$ cat src/rtl/cmd_cfg_if.sv
// Command-frame link between the wireless UART wrapper (master) and cmd_cfg (slave).
// Handshake: the master holds cmd_rdy/cmd/data stable until the slave pulses clr_cmd_rdy for one cycle. The slave then pulses send_resp for one cycle and holds resp until its next send_resp. The master pulses resp_sent for one cycle once that byte has been transmitted.
interface cmd_cfg_if;
    logic        cmd_rdy;
    logic [7:0]  cmd;
    logic [15:0] data;
    logic        clr_cmd_rdy;
    logic        send_resp;
    logic [7:0]  resp;
    logic        resp_sent;

    modport master (
        output cmd_rdy, cmd, data, resp_sent,
        input  clr_cmd_rdy, send_resp, resp
    );

    modport slave (
        input  cmd_rdy, cmd, data, resp_sent,
        output clr_cmd_rdy, send_resp, resp
    );
endinterface

$ cat src/rtl/cmd_cfg.sv
// Command decoder for the quadcopter: turns UART frames into flight setpoints,
// runs the motor spin-up / inertial calibration sequence and returns a response byte.
module cmd_cfg #(
    parameter bit         FAST_SIM = 1'b1,
    parameter logic [7:0] ACK      = 8'hA5,
    parameter logic [7:0] NAK      = 8'hEE
) (
    input  logic         clk,
    input  logic         rst,
    cmd_cfg_if.slave     bus,
    input  logic [7:0]   batt,
    input  logic         cal_done,
    output logic [15:0]  d_ptch,
    output logic [15:0]  d_roll,
    output logic [15:0]  d_yaw,
    output logic [8:0]   thrst,
    output logic         strt_cal,
    output logic         inertial_cal,
    output logic         motors_off,
    output logic [1:0]   dbg_state
);

    typedef enum logic [1:0] {
        IDLE     = 2'd0,
        SPIN     = 2'd1,
        CAL      = 2'd2,
        WAIT_RSP = 2'd3
    } state_t;

    localparam logic [7:0] OP_REQ_BATT  = 8'h01;
    localparam logic [7:0] OP_SET_PTCH  = 8'h02;
    localparam logic [7:0] OP_SET_ROLL  = 8'h03;
    localparam logic [7:0] OP_SET_YAW   = 8'h04;
    localparam logic [7:0] OP_SET_THRST = 8'h05;
    localparam logic [7:0] OP_CALIBRATE = 8'h06;
    localparam logic [7:0] OP_EMER_LAND = 8'h07;
    localparam logic [7:0] OP_MTRS_OFF  = 8'h08;

    localparam logic [25:0] SPIN_TERM = FAST_SIM ? 26'd511 : 26'h3FF_FFFF;

    state_t      state_q, state_d;
    logic [15:0] d_ptch_q, d_ptch_d;
    logic [15:0] d_roll_q, d_roll_d;
    logic [15:0] d_yaw_q, d_yaw_d;
    logic [8:0]  thrst_q, thrst_d;
    logic [7:0]  resp_q, resp_d;
    logic [25:0] timer_q, timer_d;
    logic        send_resp_q, send_resp_d;
    logic        strt_cal_q, strt_cal_d;
    logic        inertial_cal_q, inertial_cal_d;
    logic        motors_off_q, motors_off_d;
    logic        clr_cmd_rdy;

    always_comb begin
        state_d        = state_q;
        d_ptch_d       = d_ptch_q;
        d_roll_d       = d_roll_q;
        d_yaw_d        = d_yaw_q;
        thrst_d        = thrst_q;
        resp_d         = resp_q;
        timer_d        = timer_q;
        send_resp_d    = 1'b0;
        strt_cal_d     = 1'b0;
        inertial_cal_d = inertial_cal_q;
        motors_off_d   = motors_off_q;
        clr_cmd_rdy    = 1'b0;

        unique case (state_q)
            IDLE: begin
                if (bus.cmd_rdy && !rst) begin
                    // Frame is consumed in the decode cycle itself; the response follows a cycle later.
                    clr_cmd_rdy = 1'b1;
                    resp_d      = ACK;
                    send_resp_d = 1'b1;
                    state_d     = WAIT_RSP;
                    case (bus.cmd)
                        OP_REQ_BATT:  resp_d   = batt;
                        OP_SET_PTCH:  d_ptch_d = bus.data;
                        OP_SET_ROLL:  d_roll_d = bus.data;
                        OP_SET_YAW:   d_yaw_d  = bus.data;
                        OP_SET_THRST: thrst_d  = bus.data[8:0];
                        OP_EMER_LAND: begin
                            d_ptch_d = 16'd0;
                            d_roll_d = 16'd0;
                            d_yaw_d  = 16'd0;
                            thrst_d  = 9'd0;
                        end
                        OP_MTRS_OFF:  motors_off_d = 1'b1;
                        OP_CALIBRATE: begin
                            resp_d         = resp_q;
                            send_resp_d    = 1'b0;
                            motors_off_d   = 1'b0;
                            inertial_cal_d = 1'b1;
                            timer_d        = 26'd0;
                            state_d        = SPIN;
                        end
                        default:      resp_d = NAK;
                    endcase
                end
            end
            SPIN: begin
                if (timer_q == SPIN_TERM) begin
                    strt_cal_d = 1'b1;
                    state_d    = CAL;
                end else begin
                    timer_d = timer_q + 26'd1;
                end
            end
            CAL: begin
                if (cal_done) begin
                    inertial_cal_d = 1'b0;
                    resp_d         = ACK;
                    send_resp_d    = 1'b1;
                    state_d        = WAIT_RSP;
                end
            end
            WAIT_RSP: begin
                if (bus.resp_sent) begin
                    state_d = IDLE;
                end
            end
            default: state_d = IDLE;
        endcase
    end

    always_ff @(posedge clk) begin
        if (rst) begin
            state_q        <= IDLE;
            d_ptch_q       <= 16'd0;
            d_roll_q       <= 16'd0;
            d_yaw_q        <= 16'd0;
            thrst_q        <= 9'd0;
            resp_q         <= 8'd0;
            timer_q        <= 26'd0;
            send_resp_q    <= 1'b0;
            strt_cal_q     <= 1'b0;
            inertial_cal_q <= 1'b0;
            motors_off_q   <= 1'b1;
        end else begin
            state_q        <= state_d;
            d_ptch_q       <= d_ptch_d;
            d_roll_q       <= d_roll_d;
            d_yaw_q        <= d_yaw_d;
            thrst_q        <= thrst_d;
            resp_q         <= resp_d;
            timer_q        <= timer_d;
            send_resp_q    <= send_resp_d;
            strt_cal_q     <= strt_cal_d;
            inertial_cal_q <= inertial_cal_d;
            motors_off_q   <= motors_off_d;
        end
    end

    assign bus.clr_cmd_rdy = clr_cmd_rdy;
    assign bus.send_resp   = send_resp_q;
    assign bus.resp        = resp_q;
    assign d_ptch          = d_ptch_q;
    assign d_roll          = d_roll_q;
    assign d_yaw           = d_yaw_q;
    assign thrst           = thrst_q;
    assign strt_cal        = strt_cal_q;
    assign inertial_cal    = inertial_cal_q;
    assign motors_off      = motors_off_q;
    assign dbg_state       = state_q;

endmodule
$ cat src/flat_wrapper.sv
// flat-port wrapper written by rule: the top's interface ports become plain ports
module cmd_cfg_flat 
#(
    parameter bit         FAST_SIM = 1'b1,
    parameter logic [7:0] ACK      = 8'hA5,
    parameter logic [7:0] NAK      = 8'hEE
)
  (clk, rst, batt, cal_done, d_ptch, d_roll, d_yaw, thrst, strt_cal, inertial_cal, motors_off, dbg_state, bus_cmd_rdy, bus_cmd, bus_data, bus_resp_sent, bus_clr_cmd_rdy, bus_send_resp, bus_resp);
  cmd_cfg_if bus_i ();
  input  logic clk;
  input  logic rst;
  input  logic [7:0] batt;
  input  logic cal_done;
  output logic [15:0] d_ptch;
  output logic [15:0] d_roll;
  output logic [15:0] d_yaw;
  output logic [8:0] thrst;
  output logic strt_cal;
  output logic inertial_cal;
  output logic motors_off;
  output logic [1:0] dbg_state;
  input wire logic [$bits(bus_i.cmd_rdy)-1:0] bus_cmd_rdy;
  input wire logic [$bits(bus_i.cmd)-1:0] bus_cmd;
  input wire logic [$bits(bus_i.data)-1:0] bus_data;
  input wire logic [$bits(bus_i.resp_sent)-1:0] bus_resp_sent;
  output wire logic [$bits(bus_i.clr_cmd_rdy)-1:0] bus_clr_cmd_rdy;
  output wire logic [$bits(bus_i.send_resp)-1:0] bus_send_resp;
  output wire logic [$bits(bus_i.resp)-1:0] bus_resp;
  assign bus_i.cmd_rdy = bus_cmd_rdy;
  assign bus_i.cmd = bus_cmd;
  assign bus_i.data = bus_data;
  assign bus_i.resp_sent = bus_resp_sent;
  assign bus_clr_cmd_rdy = bus_i.clr_cmd_rdy;
  assign bus_send_resp = bus_i.send_resp;
  assign bus_resp = bus_i.resp;
  cmd_cfg #(.FAST_SIM(FAST_SIM), .ACK(ACK), .NAK(NAK)) u_core (.clk(clk), .rst(rst), .bus(bus_i), .batt(batt), .cal_done(cal_done), .d_ptch(d_ptch), .d_roll(d_roll), .d_yaw(d_yaw), .thrst(thrst), .strt_cal(strt_cal), .inertial_cal(inertial_cal), .motors_off(motors_off), .dbg_state(dbg_state));
endmodule
$ cat config.mk
export PLATFORM = ihp-sg13g2
export DESIGN_NAME = cmd_cfg_flat
export DESIGN_NICKNAME = d
export VERILOG_FILES = /design/src/rtl/cmd_cfg_if.sv /design/src/rtl/cmd_cfg.sv /design/src/flat_wrapper.sv
export SDC_FILE = /design/constraint.sdc
export NUM_CORES = 1
export LEC_CHECK = 0
export BUFFER_PORTS_ARGS = -buffer_cell sg13g2_buf_2
export CORE_MARGIN = 20
export CORE_UTILIZATION = 55
export CTS_BUF_LIST = sg13g2_buf_2 sg13g2_buf_4 sg13g2_buf_8
export DETAILED_ROUTE_END_ITERATION = 16
export PLACE_DENSITY_LB_ADDON = 0.1
export SYNTH_ARGS = -nofsm -noshare
export SYNTH_HDL_FRONTEND = slang
export SYNTH_SLANG_ARGS = --single-unit
$ cat constraint.sdc
create_clock -name clk -period 1.6 [get_ports clk]
set_input_delay 0.4 -clock clk [delete_from_list [all_inputs] [get_ports clk]]
set_output_delay 0.4 -clock clk [all_outputs]
set_load 0.005 [all_outputs]
==> impl_metrics.py, run 1 <==
metrics = {
    "floorplanning": {
        "fp.dieArea_sq_um": 28630,
        "pin_count": 109,
        "die_width_um": 169.2,
        "core_area_sq_um": 16050,
        "row_count": 33,
        "well_tap_count": 0,
        "start_util": 0.5721,
        "die_h_um": 169.2,
    },
    "worst_setup_path": {
        "startpoint_type": "register",
        "crit_start": "u_core.dbg_state[1]",
        "end_kind": "output port",
        "r2r_end": "u_core.timer_q[24]",
        "r2r_cells": 5,
        "cp.arrival_ns": 1.09,
        "crit_type": "reg2out",
        "reg2reg_from": "u_core.timer_q[8]",
        "cp_cell_sequence": "nand2b_1, or3_1, inv_8, buf_1, buf_2",
        "critPathRequiredTime_ns": 1.20,
        "endpoint": "bus_clr_cmd_rdy",
        "critical_path.slowest_cell": "or3_1",
        "max_stage_delay_ns": 0.22,
        "critPathMaxFanout": 7,
        "r2r_slack_ns": 0.13,
    },
    "power": {
        "p_per_area_nw_per_um2": 433.1,
        "vdd_drop_max_mv": 6.806,
        "power.total_mw": 4.993,
        "power_leakage_nw": 340.7,
    },
    "place": {
        "port_buffers": 108,
        "dp_hpwl_mm": 14.93,
        "place_ws_ns": -0.06345,
        "gp_congestion": 0.5232,
        "placed_cell_area_sq_um": 11060,
    },
    "clocking": {
        "clk_pin_slew_worst_paths_ns": 0.04,
        "cts_setup_buffers": 0,
        "cts-hold-fix-buffers": 0,
        "numCtsBuffers": 17,
        "cts_tree": "built",
        "cts_root_buffer": "buf_4",
        "cts-resized-gates": 0,
        "clock_sinks": 97,
        "clk_path_buf_depth": 2,
        "ctsHtreeMaxLevel": 4,
        "clkLatencyLatePin_ns": 0.33,
    },
    "cells_and_area": {
        "fillCellCount": 773,
        "drive_above_1_share": 0.2012,
        "fin_util": 0.7185,
        "final_common_cell": "buf_2",
        "mostFrequentLayoutCells": "118 x buf_2, 97 x dfrbpq_1, 97 x tiehi, 76 x nand2_1, 55 x a21oi_1",
        "final_net_count": 834,
        "area_growth_pct": 25.57,
        "stdcell_area_sq_um": 11530,
        "diodes": 0,
    },
    "yosys": {
        "netlist_instances": 539,
        "ys_types": 39,
        "syn-cell-area_sq_um": 9181,
        "synth_seq_cells": 97,
        "synth-seq-area-share": 0.5176,
        "synth_area_per_cell_sq_um": 17.03,
        "synth_warnings": 1,
    },
    "detailed_routing": {
        "wl_metal2_mm": 10.89,
        "post_drt_wl_per_cell_um": 23.11,
        "wl_metal4_um": 518,
        "first_pass_iters": 4,
        "dr.first_iter.drc_count": 243,
        "ant_nets": 0,
        "metal3_wirelength_mm": 7.314,
        "via_count": 4395,
        "drc": 0,
        "drt_wl_total_mm": 18.72,
        "highest_layer": "Metal4",
        "viasPerCell": 5.426,
    },
    "timing": {
        "finalCritPeriodShare": 0.9341,
        "layout_min_cycle_time_ns": 1.495,
        "worst_pin_slew_ns": 0.2965,
        "hold_violations": 0,
        "setup_ws_ns": 0.1054,
        "rsz0062_at_grt": "false",
        "timing.fmax_mhz": 669.1,
        "slew_viol_final": 0,
        "setup_viol": 0,
        "slew_headroom": 0.8818,
        "fin_skew_ns": 0.004352,
        "drv_fanout": 1,
    },
    "min_path": {
        "hp-class": "in2reg",
    },
    "status": {
        "violations": "max-fanout violations",
        "status": "finished with violations",
    },
    "grt": {
        "grt_usage": 0.09063,
        "grt_antenna_before_repair": 0,
        "grt-ovfl-total": 0,
        "grt_pass1_vias": 4490,
        "grt_first_pass_wirelength_mm": 29.81,
        "grt_start_max_net_pins": 17,
    },
    "run": {
        "maxCapViolations": 0,
    },
}
-- cell families after synthesis --
kind of cell / share of synthesized area
DFF: 0.5176
buffers and inverters: 0.06838
and+or+nand+nor: 0.2613
xor gates and xnor gates: 0.004743
other: 0.0007905
muxes: 0.05534
AOI/OAI and AO/OA: 0.09189
-- registers in the layout, indices dropped and copies added, names as in the netlist, 2 cells and up --
register          cells
u_core.bus.resp       8
u_core.d_ptch        16
u_core.d_roll        16
u_core.d_yaw         16
u_core.dbg_state      2
u_core.thrst          9
u_core.timer_q       26
-- cells in the mapped netlist --
master,n,area (sq um)
a21o_1,2,25.40
a21oi_1,55,499.0
a21oi_2,1,14.52
a221oi_1,9,130.6
a22oi_1,1,10.85
and2_1,17,154.2
and3_1,1,12.70
and4_1,2,29.03
buf_1,15,108.9
buf_16,1,45.36
buf_2,9,81.65
buf_4,15,217.7
buf_8,2,47.17
dfrbpq_1,97,4752
inv_1,20,108.9
inv_8,1,18.14
mux2_1,28,508.0
nand2_1,76,551.6
nand2b_1,15,136.1
nand2b_2,1,14.52
nand3_1,17,154.2
nand3b_1,2,25.40
nand4_1,14,152.4
nor2_1,35,254.0
nor2_2,1,10.89
nor2b_1,20,181.4
nor3_1,14,127.0
nor3_2,3,48.99
nor4_1,6,65.32
nor4_2,6,130.6
o21ai_1,18,163.3
or2_1,16,145.2
or3_1,8,101.6
or3_2,1,14.52
or4_1,5,72.58
or4_2,1,16.33
tiehi,1,7.258
xnor2_1,1,14.52
xor2_1,2,29.03
-- metrics by stage --
step | hold WS, ns | std cells | setup TNS, ns
floorplan | 0.2721 | 635 | 0
global placement | 0.2767 | 778 | -0.1052
detailed placement | 0.2784 | 778 | -0.6658
CTS | 0.2303 | 810 | 0
global route | 0.2144 | 810 | 0
finish | 0.2446 | 810 | 0
-- routing by layer --
layer	track usage	vias to the layer above
Metal1	-	2344
Metal2	0.2540	1969
Metal3	0.1244	82
Metal4	0	0
Metal5	0	-
-- worst max-delay path: cells and delay by family, from the launching register on --
| kind | cells | cell delay [ns] |
|---|---|---|
| buf+inv | 3 | 0.28 |
| flops | 1 | 0.18 |
| simple gates | 2 | 0.31 |
-- final cells by class --
cell class / instances / area (sq um) / area share
Sequential cell: 97 / 4752 / 0.4122
Multi-Input combinational cell: 378 / 3794 / 0.3291
Timing Repair Buffer: 185 / 1678 / 0.1456
Tie cell: 97 / 704.0 / 0.06106
Clock buffer: 17 / 391.9 / 0.03399
Inverter: 21 / 127.0 / 0.01102
Clock inverter: 15 / 81.65 / 0.007082
-- power breakdown --
group | internal (mW) | switching, mW
Sequential | 3.31 | 0.0115
Combinational | 0.101 | 0.156
Clock | 0.783 | 0.634
Total | 4.19 | 0.801
-- worst min path at each step --
stage / start / endpoint / cells after the start
5_1_grt: batt[4] / u_core.bus.resp[4] / 3
3_5_place_dp: u_core.inertial_cal / u_core.inertial_cal / 2
4_1_cts: batt[4] / u_core.bus.resp[4] / 3
6_report: batt[4] / u_core.bus.resp[4] / 3
2_1_floorplan: u_core.inertial_cal / u_core.inertial_cal / 2
3_3_place_gp: u_core.inertial_cal / u_core.inertial_cal / 2
(Power assumes the default switching activity.)
==> inputs of run 2 (changes only) <==
--- a/config.mk
+++ b/config.mk
@@ -10,7 +10,7 @@
 export CORE_UTILIZATION = 55
 export CTS_BUF_LIST = sg13g2_buf_2 sg13g2_buf_4 sg13g2_buf_8
 export DETAILED_ROUTE_END_ITERATION = 16
-export PLACE_DENSITY_LB_ADDON = 0.1
+export PLACE_DENSITY = 0.88
 export SYNTH_ARGS = -nofsm -noshare
 export SYNTH_HDL_FRONTEND = slang
 export SYNTH_SLANG_ARGS = --single-unit
==> run 2 against run 1 <==
- the flow still finishes with violations (max-fanout violations)
- final area down 0.90%
- register-to-register slack better by 0.06 ns
- critical path depth unchanged
- first-iteration DRC count up 2.9%
- power down 0.22%
- maximum frequency up 0.32%
- critical path type unchanged
- largest cell class unchanged
- highest routed layer is now Metal5
==> impl_metrics.py, run 2 (synthesis results as in run 1) <==
metrics = {
    "status": {
        "status": "finished with violations",
        "violations": "max-fanout violations",
    },
    "worst_setup_path": {
        "end_kind": "output port",
        "cp.arrival_ns": 1.09,
        "critPathMaxFanout": 7,
        "critPathRequiredTime_ns": 1.20,
        "reg2reg_from": "u_core.timer_q[21]",
        "startpoint_type": "register",
        "crit_type": "reg2out",
        "crit_start": "u_core.dbg_state[1]",
    },
    "cells_and_area": {
        "diodes": 0,
        "largest_reg_flops": 26,
        "drive_above_1_share": 0.1950,
        "regMostFlops": "u_core.timer_q",
        "stdcell_area_sq_um": 11430,
        "mostFrequentLayoutCells": "116 x buf_2, 97 x dfrbpq_1, 97 x tiehi, 76 x nand2_1, 55 x a21oi_1",
        "fillCellCount": 701,
        "area_growth_pct": 24.45,
        "final_net_count": 824,
        "final_common_cell": "buf_2",
    },
    "floorplanning": {
        "die_h_um": 169.2,
        "die_width_um": 169.2,
        "fp.dieArea_sq_um": 28630,
        "well_tap_count": 0,
        "row_count": 33,
        "start_util": 0.5721,
        "core_area_sq_um": 16050,
        "pin_count": 109,
    },
    "grt": {
        "grt_start_max_net_pins": 17,
        "grt_antenna_before_repair": 0,
        "grt_first_pass_wirelength_mm": 29.97,
        "grt-ovfl-total": 0,
        "grt_pass1_vias": 4458,
        "grt_usage": 0.09094,
    },
    "clocking": {
        "clkLatencyLatePin_ns": 0.34,
        "cts_root_buffer": "buf_4",
        "clock_sinks": 97,
        "clk_pin_slew_worst_paths_ns": 0.04,
        "cts-hold-fix-buffers": 0,
        "cts_tree": "built",
        "numCtsBuffers": 17,
        "cts_setup_buffers": 0,
        "clk_path_buf_depth": 2,
        "ctsHtreeMaxLevel": 4,
        "cts-resized-gates": 0,
    },
    "power": {
        "vdd_drop_max_mv": 4.343,
        "power_leakage_nw": 360.7,
        "power.total_mw": 4.982,
        "p_per_area_nw_per_um2": 436.1,
    },
    "timing": {
        "fin_hold_ws_ns": 0.2449,
        "rsz0062_at_grt": "false",
        "worst_pin_slew_ns": 0.2958,
        "timing.setup.tns_ns": 0,
        "fin_skew_ns": 0.004829,
        "slew_viol_final": 0,
        "setup_viol": 0,
        "drv_fanout": 1,
        "finalCritPeriodShare": 0.9311,
        "slew_headroom": 0.8820,
        "timing.fmax_mhz": 671.2,
        "hold_violations": 0,
        "layout_min_cycle_time_ns": 1.490,
    },
    "run": {
        "maxCapViolations": 0,
    },
    "detailed_routing": {
        "viasPerCell": 5.663,
        "wl_metal4_um": 989,
        "dr.first_iter.drc_count": 250,
        "drc": 0,
        "post_drt_wl_per_cell_um": 23.85,
        "wl_metal2_mm": 10.71,
        "metal3_wirelength_mm": 7.361,
        "drt_wl_total_mm": 19.08,
        "ant_nets": 0,
        "first_pass_iters": 4,
        "via_count": 4530,
    },
    "place": {
        "placed_cell_area_sq_um": 10950,
        "port_buffers": 108,
        "dp_hpwl_mm": 15.14,
        "gp_congestion": 0.5414,
    },
    "min_path": {
        "min_from": "batt[4]",
        "hp-class": "in2reg",
    },
}
run 2: cell types whose count changed in the layout (fill, tap and decap cells not counted), sizes merged:
cell  delta
buf     -10
run 2: through the flow:
stage | cells | util | setup WS [ns]
finish | 800 | 0.7120 | 0.1102
global route | 800 | 0.7120 | 0.05328
floorplan | 635 | - | 0.1134
CTS | 800 | 0.7120 | 0.09611
global placement | 768 | 0.6825 | -0.01936
detailed placement | 768 | 0.6825 | -0.05984
run 2: area by class of cell:
class | count | area, sq um | share of cell area
clock buffer | 17 | 391.9 | 0.03430
clock inverter | 15 | 81.65 | 0.007146
inverter | 21 | 127.0 | 0.01112
multi-input combinational | 378 | 3794 | 0.3321
sequential | 97 | 4752 | 0.4159
tie | 97 | 704.0 | 0.06162
timing repair buffer | 175 | 1575 | 0.1378
run 2: critical path, stage by stage (launching register included):
cell and delay [ns]:
dfrbpq_1 0.18, nand2b_1 0.09, or3_1 0.22, inv_8 0.05, buf_1 0.11, buf_2 0.10
run 2: worst paths after layout:
kind	endpoint	slack, ns	cells after the start
max	bus_clr_cmd_rdy	0.11	5
min	u_core.bus.resp[4]	0.24	3
max reg2reg	u_core.timer_q[0]	0.19	7
min reg2reg	u_core.inertial_cal	0.29	2
run 2: power by group:
part	internal [mW]	switching [mW]
Combinational	0.0918	0.155
Sequential	3.31	0.0119
Clock	0.783	0.631
Total	4.18	0.799
run 2: metal layers:
metal   vias up  global-route usage  share of wire
Metal5        -                   0        0.00079
Metal4        2           0.0009605          0.052
Metal3      164              0.1232           0.39
Metal2     2032              0.2561           0.56
Metal1     2332                   -              -
==> inputs of run 3 (changes only) <==
--- a/config.mk
+++ b/config.mk
@@ -5,12 +5,12 @@
 export SDC_FILE = /design/constraint.sdc
 export NUM_CORES = 1
 export LEC_CHECK = 0
-export BUFFER_PORTS_ARGS = -buffer_cell sg13g2_buf_2
 export CORE_MARGIN = 20
 export CORE_UTILIZATION = 55
 export CTS_BUF_LIST = sg13g2_buf_2 sg13g2_buf_4 sg13g2_buf_8
 export DETAILED_ROUTE_END_ITERATION = 16
-export PLACE_DENSITY = 0.88
+export DONT_BUFFER_PORTS = 1
+export PLACE_DENSITY = 0.8
 export SYNTH_ARGS = -nofsm -noshare
 export SYNTH_HDL_FRONTEND = slang
 export SYNTH_SLANG_ARGS = --single-unit
==> run 3 against run 2 <==
- the flow still finishes with violations (max-fanout violations)
- critical endpoint unchanged
- wire length shrank 9.0%
- global-route usage is 0.82 points lower
- utilization is 7.4 points lower
- first-iteration DRC count fell by 22%
- sequential power about the same
- setup slack gained 0.022 ns
- sequential share of layout area rose by 4.8 points
- hold slack lost 0.12 ns
- register-to-register slack improved by 0.02 ns
- via count shrank 10%
- cell count down 16%
==> impl_metrics.py, run 3 (synthesis results as in run 1) <==
metrics = {
    "floorplanning": {
        "start_util": 0.5721,
        "fp.dieArea_sq_um": 28630,
        "die_width_um": 169.2,
        "row_count": 33,
        "core_area_sq_um": 16050,
        "die_h_um": 169.2,
        "well_tap_count": 0,
        "pin_count": 109,
    },
    "place": {
        "dp_hpwl_mm": 13.72,
        "port_buffers": 0,
        "place_ws_ns": -0.01627,
        "gp_congestion": 0.5225,
        "placed_cell_area_sq_um": 9761,
    },
    "timing": {
        "slew_headroom": 0.8870,
        "drv_fanout": 1,
        "timing.fmax_mhz": 681.4,
        "layout_min_cycle_time_ns": 1.468,
        "finalCritPeriodShare": 0.9172,
        "setup_viol": 0,
        "timing.setup.tns_ns": 0,
        "fin_hold_ws_ns": 0.1205,
        "rsz0062_at_grt": "false",
        "fin_skew_ns": 0.005216,
        "setup_ws_ns": 0.1325,
        "slew_viol_final": 0,
        "worst_pin_slew_ns": 0.2835,
        "hold_violations": 0,
    },
    "power": {
        "p_per_area_nw_per_um2": 477.5,
        "vdd_drop_max_mv": 8.492,
        "p_switching_mw": 0.7450,
        "pwr-share-comb": 0.032,
        "internal_power_mw": 4.142,
        "power_leakage_nw": 404.4,
        "power.share.clock": 0.287,
        "switching_share": 0.1524,
        "seqPwrFrac": 0.681,
        "power.total_mw": 4.887,
    },
    "clocking": {
        "clkLatencyLatePin_ns": 0.34,
        "numCtsBuffers": 17,
        "cts_tree": "built",
        "clk_path_buf_depth": 2,
        "clk_pin_slew_worst_paths_ns": 0.04,
        "clock_sinks": 97,
        "ctsHtreeMaxLevel": 4,
        "cts_setup_buffers": 0,
        "cts_root_buffer": "buf_4",
        "cts-resized-gates": 0,
        "cts-hold-fix-buffers": 0,
    },
    "worst_setup_path": {
        "end_kind": "output port",
        "critical_path.slowest_cell": "dfrbpq_1",
        "crit_type": "reg2out",
        "path_buf_inv": 3,
        "critPathRequiredTime_ns": 1.20,
        "critPathMaxFanout": 7,
        "max_stage_delay_ns": 0.18,
        "cp.arrival_ns": 1.07,
        "path_delay_family": "buffers and inverters",
        "startpoint_type": "register",
        "cp_cell_sequence": "nand2b_1, or3_1, buf_2, inv_8, buf_1",
    },
    "detailed_routing": {
        "via_count": 4078,
        "post_drt_wl_per_cell_um": 25.87,
        "viasPerCell": 6.077,
        "ant_nets": 0,
        "dr.first_iter.drc_count": 195,
        "drc": 0,
        "first_pass_iters": 4,
        "drt_wl_total_mm": 17.36,
    },
    "status": {
        "violations": "max-fanout violations",
        "status": "finished with violations",
    },
    "cells_and_area": {
        "stdcell_area_sq_um": 10240,
        "regMostFlops": "u_core.timer_q",
        "mostFrequentLayoutCells": "97 x dfrbpq_1, 97 x tiehi, 76 x nand2_1, 55 x a21oi_1",
        "diodes": 0,
        "area_growth_pct": 11.48,
        "drive_above_1_share": 0.06706,
        "final_net_count": 695,
        "largest_reg_flops": 26,
    },
    "grt": {
        "grt_first_pass_wirelength_mm": 26.94,
        "grt_usage": 0.08274,
        "grt-ovfl-total": 0,
        "grt_antenna_before_repair": 0,
        "grt_pass1_vias": 3896,
        "grt_start_max_net_pins": 77,
    },
    "run": {
        "maxCapViolations": 0,
    },
    "min_path": {
        "hp-class": "in2reg",
    },
}
[run 3: cell count changes in the layout (fill, tap and decap cells not counted), sizes merged]
cell  delta
buf    -129
[run 3: per-layer routing]
metal | global-route usage | part of all wire | up-vias | routed length [um]
Metal4 | 0 | 0.042 | 0 | 722
Metal3 | 0.1121 | 0.40 | 118 | 6978
Metal1 | - | - | 2070 | -
Metal5 | 0 | 0 | - | 0
Metal2 | 0.2339 | 0.56 | 1890 | 9660
[run 3: worst paths after layout]
kind / from / to / slack (ns) / cells past startpoint
max: u_core.dbg_state[1] / bus_clr_cmd_rdy / 0.13 / 5
min: rst / u_core.dbg_state[0] / 0.12 / 1
max reg2reg: u_core.timer_q[1] / u_core.timer_q[13] / 0.21 / 7
min reg2reg: u_core.d_roll[14] / u_core.d_roll[14] / 0.31 / 2
[run 3: layout make-up]
cell class | count | area (sq um)
Fill cell | 811 | 5812
Sequential cell | 97 | 4752
Multi-Input combinational cell | 378 | 3794
Tie cell | 97 | 704.0
Clock buffer | 17 | 391.9
Timing Repair Buffer | 46 | 384.7
Inverter | 21 | 127.0
Clock inverter | 15 | 81.65
[run 3: power by group through the flow]
stage / clock network [mW] / logic, mW / registers [mW]
after CTS: 1.43 / 0.151 / 3.33
after floorplan: 0 / 0.153 / 3.36
after detailed placement: 0 / 0.150 / 3.36
after global placement: 0 / 0.146 / 3.36
final: 1.40 / 0.156 / 3.33
after global routing: 1.51 / 0.177 / 3.33
[run 3: stage by stage]
stage,cells,util
floorplan,635,-
global placement,639,0.6083
detailed placement,639,0.6083
CTS,671,0.6378
global route,671,0.6378
finish,671,0.6378
[run 3: worst reg2reg max path: cells and delay by family, from the launching register on]
kind	cells	stage delay, ns
buffers and inverters	2	0.27
AO/OA/AOI/OAI	2	0.20
AND/OR/NAND/NOR	3	0.58
flip-flops	1	0.22
